File: src/rtl/sec08_queues_param_queue.sv
// Parametrised N-entry val/rdy queue with normal, pipe, bypass and
// pipe+bypass flow-through modes, synchronous clear and free-slot count.
module sec08_queues_param_queue #(
    parameter int p_msg_nbits = 32,
    parameter int p_num_msgs  = 4,
    parameter int p_type      = 0
) (
    input  logic                              clk,
    input  logic                              reset,
    input  logic                              clear,
    input  logic                              istream_val,
    output logic                              istream_rdy,
    input  logic [p_msg_nbits-1:0]            istream_msg,
    output logic                              ostream_val,
    input  logic                              ostream_rdy,
    output logic [p_msg_nbits-1:0]            ostream_msg,
    output logic [$clog2(p_num_msgs+1)-1:0]   num_free_entries
);

    localparam int AW = (p_num_msgs > 1) ? $clog2(p_num_msgs) : 1;
    localparam int CW = $clog2(p_num_msgs + 1);

    typedef enum logic [1:0] {
        QT_NORMAL      = 2'd0,
        QT_PIPE        = 2'd1,
        QT_BYPASS      = 2'd2,
        QT_PIPE_BYPASS = 2'd3
    } qtype_e;

    localparam qtype_e QTYPE       = qtype_e'(2'(p_type));
    localparam bit     PIPE_MODE   = (QTYPE == QT_PIPE)   || (QTYPE == QT_PIPE_BYPASS);
    localparam bit     BYPASS_MODE = (QTYPE == QT_BYPASS) || (QTYPE == QT_PIPE_BYPASS);

    logic [p_msg_nbits-1:0] storage [p_num_msgs];
    logic [AW-1:0]          enq_ptr;
    logic [AW-1:0]          deq_ptr;
    logic [CW-1:0]          count;

    logic full;
    logic empty;
    logic active;
    logic enq_fire;
    logic deq_fire;
    logic bypass_through;
    logic wr_en;
    logic rd_en;

    // Explicit wrap so non-power-of-2 depths never index past the last slot.
    function automatic logic [AW-1:0] next_ptr(input logic [AW-1:0] p);
        return (p == AW'(p_num_msgs - 1)) ? '0 : p + AW'(1);
    endfunction

    // Handshake, flow-through and output datapath decode.
    always_comb begin
        full             = (count == CW'(p_num_msgs));
        empty            = (count == '0);
        active           = reset & ~clear;
        istream_rdy      = active & (~full | (PIPE_MODE & ostream_rdy));
        ostream_val      = active & (~empty | (BYPASS_MODE & istream_val));
        enq_fire         = istream_val & istream_rdy;
        deq_fire         = ostream_val & ostream_rdy;
        bypass_through   = BYPASS_MODE & empty & enq_fire & deq_fire;
        wr_en            = enq_fire & ~bypass_through;
        rd_en            = deq_fire & ~empty;
        num_free_entries = CW'(p_num_msgs) - count;
        ostream_msg      = '0;
        if (reset) begin
            if (!empty)
                ostream_msg = storage[deq_ptr];
            else if (BYPASS_MODE)
                ostream_msg = istream_msg;
        end
    end

    // Pointer and occupancy state; clear wins over any transfer that cycle.
    always_ff @(posedge clk or negedge reset) begin
        if (!reset) begin
            enq_ptr <= '0;
            deq_ptr <= '0;
            count   <= '0;
        end else if (clear) begin
            enq_ptr <= '0;
            deq_ptr <= '0;
            count   <= '0;
        end else begin
            if (wr_en)
                enq_ptr <= next_ptr(enq_ptr);
            if (rd_en)
                deq_ptr <= next_ptr(deq_ptr);
            case ({wr_en, rd_en})
                2'b10:   count <= count + CW'(1);
                2'b01:   count <= count - CW'(1);
                default: count <= count;
            endcase
        end
    end

    // Message storage, intentionally not reset.
    always_ff @(posedge clk) begin
        if (wr_en)
            storage[enq_ptr] <= istream_msg;
    end

endmodule

File: config.mk
export PLATFORM = ihp-sg13g2
export DESIGN_NAME = sec08_queues_param_queue
export DESIGN_NICKNAME = d
export VERILOG_FILES = /design/src/rtl/sec08_queues_param_queue.sv
export SDC_FILE = /design/constraint.sdc
export NUM_CORES = 1
export LEC_CHECK = 0
export BUFFER_PORTS_ARGS = -buffer_cell sg13g2_buf_4
export CORE_ASPECT_RATIO = 1.25
export CORE_MARGIN = 17
export CORE_UTILIZATION = 52
export DETAILED_ROUTE_END_ITERATION = 8
export PLACE_DENSITY = 0.77
export SYNTH_ARGS = -nofsm -noshare
export SYNTH_HDL_FRONTEND = slang
export SYNTH_SLANG_ARGS = --single-unit
File: constraint.sdc
create_clock -name clk -period 1.43 [get_ports clk]
set_input_delay 0.3575 -clock clk [delete_from_list [all_inputs] [get_ports clk]]
set_output_delay 0.3575 -clock clk [all_outputs]
set_load 0.005 [all_outputs]
==> impl_metrics.tcl, run 1 <==
set metrics [dict create \
    status "finished, violations left" \
    violations "max-fanout violations, negative setup slack" \
    nets 732 \
    grtUsageTotal 0.08259 \
    diodes 0 \
    ioPinCount 74 \
    period_share 1.084 \
    n_fill_cell 797 \
    hpwl_um 14220 \
    grt_pass1_vias 4479 \
    hold_buffers 0 \
    max-vdd-ir-drop_v 0.01012 \
    hp-class "input pin to register" \
    final_common_cell "dfrbpq_1" \
    synth_warnings 1 \
    required_ns 1.07 \
    dp_cells 629 \
    viasPerCell 5.723 \
    grt_pass1_wl_um 31200 \
    p_per_area_nw_per_um2 717.1 \
    drt_iter0_markers 153 \
    routedWlPerCell_um 28.43 \
    drive_above_1_share 0.3357 \
    regArea_sq_um 6623 \
    core_area_sq_um 21460 \
    swShare 0.1553 \
    p_switching_w 0.001772 \
    drc_errors 0 \
    avgSynthCellArea_sq_um 27.73 \
    dr.pass1.iters 4 \
    rsz0062_at_grt "true" \
    start_util 0.5325 \
    dr_wl_metal4_um 163 \
    syn_area_sq_um 11430 \
    p_comb_frac 0.078 \
    drt-total-wl_um 19900 \
    yosysSeqAreaShare 0.5789 \
    syn2layout_area_growth_pct 39.27 \
    cts_max_path_buffers 3 \
    path_clk_slew_ns 0.03 \
    hold_viol 0 \
    cts_htree_levels 5 \
    num_rows 43 \
    slew_violations 0 \
    clock.fmax_mhz 645.2 \
    vias 4006 \
    power.share.clock 0.412 \
    drtAntennaViolNets 0 \
    start_kind "register" \
    tritoncts "built" \
    grt-ovfl-total 0 \
    setup_viol 32 \
    cts_sinks 135 \
    path_max_fanout 7 \
    slew_headroom 0.9149 \
    dieArea_sq_um 33270 \
    final_cell_mix "130 x dfrbpq_1, 128 x tiehi, 97 x mux2_1, 78 x buf_4, 57 x buf_8" \
    die_w_um 166.6 \
    cts-root-buf "buf_8" \
    critPathKind "register to output port" \
    period_minus_slack_ns 1.550 \
    gp_congestion 0.5075 \
    die_h_um 199.7 \
    yosysUniqueCellTypes 28 \
    end_kind "output port" \
    drv_cap 0 \
    tightest_slew_ns 0.2133 \
    portBuffers 73 \
    multiInputGateArea_sq_um 4472 \
    fin_worst_skew_ns 0.006039 \
    fin_tns_setup_ns -3.006 \
    ys_ff_latch 135 \
    clk_latency_ns 0.36 \
    worst_slack_ns -0.1199 \
    antenna_found_initial 0 \
    placed_cell_area_sq_um 13720 \
    tapCellCount 0 \
    syn_inst 412 \
    final_cell_area_sq_um 15910 \
    p_int_w 0.009639 \
    grt_max_degree 17 \
    seqPwrFrac 0.511 \
    wl_metal2_um 11390 \
    instances_no_fill 700 \
    p_leak_nw 511.5 \
    cp.arrival_ns 1.19 \
    cts_buffers 49 \
    drv_fanout 1 \
    metal3_wirelength_um 8350 \
]
area by class of cell:
cell class	count	share of cell area
tie cells	128	0.05838
clock buffers	49	0.09453
multi-input cells	238	0.2811
flip-flops and latches	135	0.4162
clock inverters	7	0.002395
inverters	4	0.001368
repair buffers	139	0.1461
power by group through the flow:
stage / logic (W) / clock network (W) / registers [W]
after floorplan: 0.000605 / 0 / 0.00579
final: 0.000886 / 0.00470 / 0.00583
after global placement: 0.000769 / 0 / 0.00585
after detailed placement: 0.000787 / 0 / 0.00586
after CTS: 0.000851 / 0.00473 / 0.00583
after global routing: 0.000946 / 0.00492 / 0.00585
per-layer routing:
metal / global-route usage / vias up / part of all wire
Metal5: 0 / - / 0
Metal1: - / 2093 / -
Metal2: 0.2185 / 1866 / 0.57
Metal4: 0 / 0 / 0.0082
Metal3: 0.1246 / 47 / 0.42
flip-flops by register name (all words and copies together), names as in the netlist:
register / flops
count: 3
storage: 128
deq_ptr: 2
enq_ptr: 2
critical path, cell delays in order (launching register included):
cell	delay, ns
dfrbpq_2	0.24
buf_16	0.11
buf_2	0.08
mux4_1	0.23
nor2b_2	0.10
buf_8	0.07
final timing paths:
path,start,to,slack (ns),depth (start not counted)
worst max-delay path,deq_ptr[0]$_DFFE_PN0P_,ostream_msg[21],-0.12,5
worst min-delay path,istream_msg[9],storage[2][9]$_DFFE_PP_,0.20,2
worst max register to register,count[0]$_DFFE_PN0P_,storage[2][1]$_DFFE_PP_,0.11,7
worst min register to register,storage[1][17]$_DFFE_PP_,storage[1][17]$_DFFE_PP_,0.31,1
max in group asynchronous,reset,deq_ptr[0]$_DFFE_PN0P_,0.84,3
min in group asynchronous,reset,count[1]$_DFFE_PN0P_,0.35,2
through the flow:
step	utilization	setup WS (ns)	power (W)	hold WS [ns]
2_1_floorplan	-	0.04801	0.006399	0.2987
3_3_place_gp	0.6393	0.03474	0.006616	0.3083
3_5_place_dp	0.6393	0.008072	0.006650	0.3093
4_1_cts	0.7290	-0.1266	0.01141	0.1801
5_1_grt	0.7416	-0.1810	0.01172	0.1687
6_report	0.7416	-0.1199	0.01141	0.1998
timing repair:
action,in CTS,in global routing
setup buffers,9,6
pin swaps,2,1
gates resized for setup,46,24
setup endpoints to repair,33,123
synth_stat cells (all sizes together):
cell type  number  area (sq um)
nor2b          34         308.4
mux4           32          1219
nand3b          4         50.80
buf            34         411.9
a21o            1         12.70
nand2           2         14.52
nor2            8         61.69
dfrbpq        135          6613
and4            2         29.03
nand3           2         18.14
a22oi           2         21.70
mux2          129          2399
inv             4         21.77
tiehi           1         7.258
nand2b          2         18.14
o21ai           3         27.22
nor4            1         10.89
nor3            4         43.55
xor2            2         29.03
a21oi           8         78.02
xnor2           2         29.03
logic make-up after synthesis:
group	synth area share
flops	0.5789
mux	0.3167
buf+inv	0.03795
xor+xnor	0.005082
other cells	0.0006352
compound gates	0.01222
simple gates	0.04859
No activity file was read; power rests on OpenSTA's default activity.
==> run 2: changes to the inputs <==
Settings changed: SETUP_SLACK_MARGIN from default to 0.1.
==> run 2 against run 1 <==
  * The run still ends with max-fanout violations, negative setup slack unresolved
  * Wire length rose by 11%
  * Global-route usage up 0.35 points
  * Via count up 2.8%
  * Combinational power rose by 6.5%
  * Count of clock-buffer cells in the layout unchanged
  * Sequential share of layout area down 1.4 points
  * Non-clock buffer count increased by 11
  * First-iteration DRC count grew 55%
  * Clock power rose by 1%
  * Final cell count grew 1.6%
  * Critical endpoint is now ostream_msg[28]
==> impl_metrics.tcl, run 2 (synthesized netlist as in run 1, its figures left out) <==
set metrics [dict create \
    grt_pass1_wl_um 32130 \
    p_per_area_nw_per_um2 699.3 \
    drtAntennaViolNets 0 \
    rsz0062_at_grt "true" \
    viasPerCell 5.790 \
    n_fill_cell 700 \
    status "finished, violations left" \
    drv_fanout 1 \
    hold_viol 0 \
    num_rows 43 \
    clk_latency_ns 0.37 \
    p_leak_nw 505.9 \
    drt_iter0_markers 237 \
    hpwl_um 14390 \
    start_util 0.5325 \
    reg2regPathDepth 10 \
    dr.pass1.iters 4 \
    slew_violations 0 \
    hp-class "input pin to register" \
    tapCellCount 0 \
    drv_cap 0 \
    min_from "istream_msg[27]" \
    min_path_cells 2 \
    core_area_sq_um 21460 \
    grt_max_degree 17 \
    start_kind "register" \
    worst_slack_ns -0.1309 \
    grt-ovfl-total 0 \
    multiInputGateArea_sq_um 4492 \
    path_max_fanout 6 \
    top_register "storage" \
    critPathKind "register to output port" \
    post-place-ws_ns -0.05573 \
    slew_headroom 0.9036 \
    cts_htree_levels 5 \
    rrSetupSlack_ns -0.06 \
    regArea_sq_um 6623 \
    fin_worst_skew_ns 0.007492 \
    period_minus_slack_ns 1.561 \
    path_clk_slew_ns 0.03 \
    fin_tns_setup_ns -3.489 \
    final_cell_mix "130 x dfrbpq_1, 128 x tiehi, 97 x mux2_1, 72 x buf_4, 60 x buf_8" \
    dieArea_sq_um 33270 \
    violations "max-fanout violations, negative setup slack" \
    grt_pass1_vias 4553 \
    whs_ns 0.1931 \
    diodes 0 \
    hold_buffers 0 \
    timing.rr.end "storage[3][21]$_DFFE_PP_" \
    cts_max_path_buffers 3 \
    routedWlPerCell_um 30.97 \
    syn2layout_area_growth_pct 44.21 \
    nets 743 \
    vias 4117 \
    cp.arrival_ns 1.20 \
    min_to "storage[1][27]$_DFFE_PP_" \
    finalPower_w 0.01152 \
    setup_viol 64 \
    max-vdd-ir-drop_v 0.008579 \
    cts_sinks 135 \
    portBuffers 73 \
    cts-root-buf "buf_8" \
    gp_congestion 0.5149 \
    tightest_slew_ns 0.2417 \
    required_ns 1.07 \
    period_share 1.092 \
    top_regs "storage x128, count x3" \
    cts_buffers 49 \
    antenna_found_initial 0 \
    drive_above_1_share 0.3516 \
    worstReg2RegStart "count[0]$_DFFE_PN0P_" \
    drt-total-wl_um 22020 \
    grtUsageTotal 0.08609 \
    clock.fmax_mhz 640.7 \
    end_kind "output port" \
    largest_reg_flops 128 \
    ioPinCount 74 \
    die_w_um 166.6 \
    die_h_um 199.7 \
    final_common_cell "dfrbpq_1" \
    drc_errors 0 \
    tritoncts "built" \
]
## run 2: worst max-delay path by stage
| stage | startpoint | endpoint | slack (ns) | depth (start not counted) |
|---|---|---|---|---|
| 2_1_floorplan | clear | storage[0][10]$_DFFE_PP_ | 0.05 | 6 |
| 3_3_place_gp | clear | storage[0][12]$_DFFE_PP_ | -0.02 | 7 |
| 3_5_place_dp | clear | storage[0][13]$_DFFE_PP_ | -0.06 | 7 |
| 4_1_cts | deq_ptr[0]$_DFFE_PN0P_ | ostream_msg[28] | -0.14 | 5 |
| 5_1_grt | deq_ptr[0]$_DFFE_PN0P_ | ostream_msg[28] | -0.20 | 5 |
| 6_report | deq_ptr[0]$_DFFE_PN0P_ | ostream_msg[28] | -0.13 | 5 |
## run 2: timing repair
item	4_1_cts	5_1_grt
setup buffers	9	17
setup endpoints to repair	59	89
gates resized for setup	67	68
pin swaps	3	6
## run 2: worst max-delay path, stage by stage (launching register included)
cell and delay, ns:
dfrbpq_2 0.22, buf_16 0.10, buf_16 0.08, mux4_1 0.21
nor2b_2 0.14, buf_8 0.09
## run 2: stage by stage
step	std cells	cell area (sq um)	util
global route	711	16480	0.7679
floorplan	539	12370	-
global placement	629	13590	0.6334
CTS	694	15630	0.7285
detailed placement	629	13590	0.6334
finish	711	16480	0.7679
## run 2: report_power, final
| part | internal, W | switching [W] |
|---|---|---|
| Sequential | 0.00567 | 0.000163 |
| Combinational | 0.000683 | 0.000261 |
| Clock | 0.00333 | 0.00142 |
| Total | 0.00968 | 0.00184 |
## run 2: layer usage
metal   vias up  track usage  wire, um
Metal3       59       0.1272      8520
Metal4        0            0       240
Metal5        -            0         0
Metal2     1941       0.2314     13260
Metal1     2117            -         -
## run 2: layout make-up
type | count | area share
Tie cell | 128 | 0.05638
Multi-Input combinational cell | 238 | 0.2727
Timing Repair Buffer | 150 | 0.1741
Sequential cell | 135 | 0.4019
Clock inverter | 7 | 0.002313
Clock buffer | 49 | 0.09129
Inverter | 4 | 0.001321
==> run 3: changes to the inputs <==
Settings changed: CORE_UTILIZATION 52 to 62, PLACE_DENSITY 0.77 to 0.87.
Clock period 1.43 ns to 2 ns, I/O delays scaled along.
==> run 3 against run 2 <==
  * The run ends with max-fanout violations unresolved
  * Total power down 30%
  * Sequential power is 28% lower
  * Final area fell by 9.4%
  * Critical path depth up 1
  * Register-to-register slack improved by 0.45 ns
  * Die area is 13% lower
  * Clock power fell by 29%
  * Via count fell by 5.2%
  * Setup slack improved by 0.32 ns
  * Clock skew up 0.0014 ns
  * Largest power group unchanged
  * Highest routed layer unchanged
==> impl_metrics.tcl, run 3 (synthesized netlist as in run 1, its figures left out) <==
set metrics [dict create \
    grtUsageTotal 0.09896 \
    fin_worst_skew_ns 0.008921 \
    cts_sinks 135 \
    path_clk_slew_ns 0.03 \
    slew_headroom 0.8050 \
    status "finished, violations left" \
    nets 710 \
    multiInputGateArea_sq_um 4378 \
    dieArea_sq_um 28870 \
    path_max_fanout 8 \
    worstReg2RegStart "count[1]$_DFFE_PN0P_" \
    clock.fmax_mhz 552.3 \
    start_util 0.6407 \
    drc_errors 0 \
    hpwl_um 14180 \
    slew_violations 0 \
    dr.pass1.iters 4 \
    utilization 0.8372 \
    regArea_sq_um 6617 \
    syn2layout_area_growth_pct 30.67 \
    fin_tns_setup_ns 0 \
    reg2regPathDepth 6 \
    dr_wl_metal4_um 248 \
    num_rows 39 \
    drt-total-wl_um 20170 \
    tapCellCount 0 \
    cts-root-buf "buf_8" \
    wl_metal2_um 12030 \
    vias 3903 \
    violations "max-fanout violations" \
    grt_max_degree 17 \
    portBuffers 73 \
    largest_reg_flops 128 \
    n_fill_cell 527 \
    finalPower_w 0.008104 \
    cts_max_path_buffers 3 \
    top_register "storage" \
    p_per_area_nw_per_um2 542.8 \
    end_kind "output port" \
    cts_buffers 49 \
    hold_viol 0 \
    antenna_found_initial 0 \
    final_cell_mix "133 x dfrbpq_1, 128 x tiehi, 97 x mux2_1, 78 x buf_4, 34 x nor2b_1" \
    period_minus_slack_ns 1.811 \
    top_regs "storage x128, count x3" \
    tritoncts "built" \
    p_leak_nw 328.3 \
    rrSetupSlack_ns 0.39 \
    drt_iter0_markers 216 \
    post-place-ws_ns 0.1705 \
    tightest_slew_ns 0.4889 \
    timing.rr.end "storage[2][6]$_DFFE_PP_" \
    drtAntennaViolNets 0 \
    grt_pass1_vias 4450 \
    clk_latency_ns 0.37 \
    setup_viol 0 \
    core_area_sq_um 17830 \
    grt-ovfl-total 0 \
    worst_slack_ns 0.1893 \
    drv_cap 0 \
    hold_buffers 0 \
    diodes 0 \
    gp_congestion 0.4871 \
    ioPinCount 74 \
    metal3_wirelength_um 7898 \
    routedWlPerCell_um 29.75 \
    critPathKind "register to output port" \
    max-vdd-ir-drop_v 0.006180 \
    cts_htree_levels 5 \
    die_w_um 155.4 \
    start_kind "register" \
    required_ns 1.50 \
    grt_pass1_wl_um 31950 \
    drive_above_1_share 0.2640 \
    final_common_cell "dfrbpq_1" \
    period_share 0.9054 \
    hp-class "register to register" \
    crit_path_start "count[0]$_DFFE_PN0P_" \
    viasPerCell 5.757 \
    rsz0062_at_grt "true" \
    drv_fanout 1 \
    crit_path_end "ostream_msg[18]" \
    cp.arrival_ns 1.31 \
    die_h_um 185.8 \
]
-- run 3: changes by cell type in the layout (fill, tap and decap cells not counted) --
cell | before | now
nor2b_1 | 4 | 34
nor2b_2 | 30 | 0
buf_8 | 60 | 33
buf_16 | 37 | 16
buf_4 | 72 | 78
buf_2 | 9 | 14
buf_1 | 21 | 25
dfrbpq_1 | 130 | 133
dfrbpq_2 | 5 | 2
a21oi_1 | 6 | 7
a21oi_2 | 2 | 1
-- run 3: per-stage QoR --
stage	cells	cell area [sq um]	hold slack, ns
after global routing	678	14930	0.3031
after detailed placement	622	13350	0.3095
final	678	14930	0.3170
after CTS	678	14920	0.3199
after global placement	622	13350	0.3082
after floorplan	539	12350	0.2987
-- run 3: how the worst min path moves through the flow --
stage,slack [ns],cells after the start,from,to
detailed placement,0.31,1,storage[2][16]$_DFFE_PP_,storage[2][16]$_DFFE_PP_
floorplan,0.30,1,storage[1][14]$_DFFE_PP_,storage[1][14]$_DFFE_PP_
CTS,0.32,2,istream_msg[15],storage[1][15]$_DFFE_PP_
global placement,0.31,1,storage[2][17]$_DFFE_PP_,storage[2][17]$_DFFE_PP_
finish,0.32,1,storage[1][22]$_DFFE_PP_,storage[1][22]$_DFFE_PP_
global route,0.30,2,istream_msg[31],storage[3][31]$_DFFE_PP_
-- run 3: repair_timing --
item / CTS / global route
resized for setup: 8 / 3
setup buffers: 0 / 0
endpoints found under the setup margin: 29 / 21
pin swaps: 0 / 0
-- run 3: area by class of cell --
| cell class | instances | share of cell area |
|---|---|---|
| inverter | 4 | 0.001458 |
| sequential | 135 | 0.4432 |
| clock inverter | 7 | 0.002552 |
| clock buffer | 49 | 0.1008 |
| multi-input combinational | 238 | 0.2933 |
| tie | 128 | 0.06223 |
| timing repair buffer | 117 | 0.09650 |
-- run 3: layer usage --
layer / up-vias / track usage / share of wire
Metal4: 0 / 0.001898 / 0.012
Metal5: - / 0 / 0
Metal2: 1797 / 0.2657 / 0.60
Metal1: 2052 / - / -
Metal3: 54 / 0.1427 / 0.39
-- run 3: where the power goes --
group	total [W]	switching [W]	internal, W
combinational	0.000567	0.000165	0.000402
clock	0.00337	0.000990	0.00238
sequential	0.00417	0.000115	0.00405
total	0.00810	0.00127	0.00683
-- run 3: critical path, stage by stage (launching register included) --
cell      delay [ns]
dfrbpq_1        0.21
nor3_2          0.17
nand2b_1        0.12
buf_2           0.15
buf_2           0.16
nor2b_1         0.06
buf_4           0.08
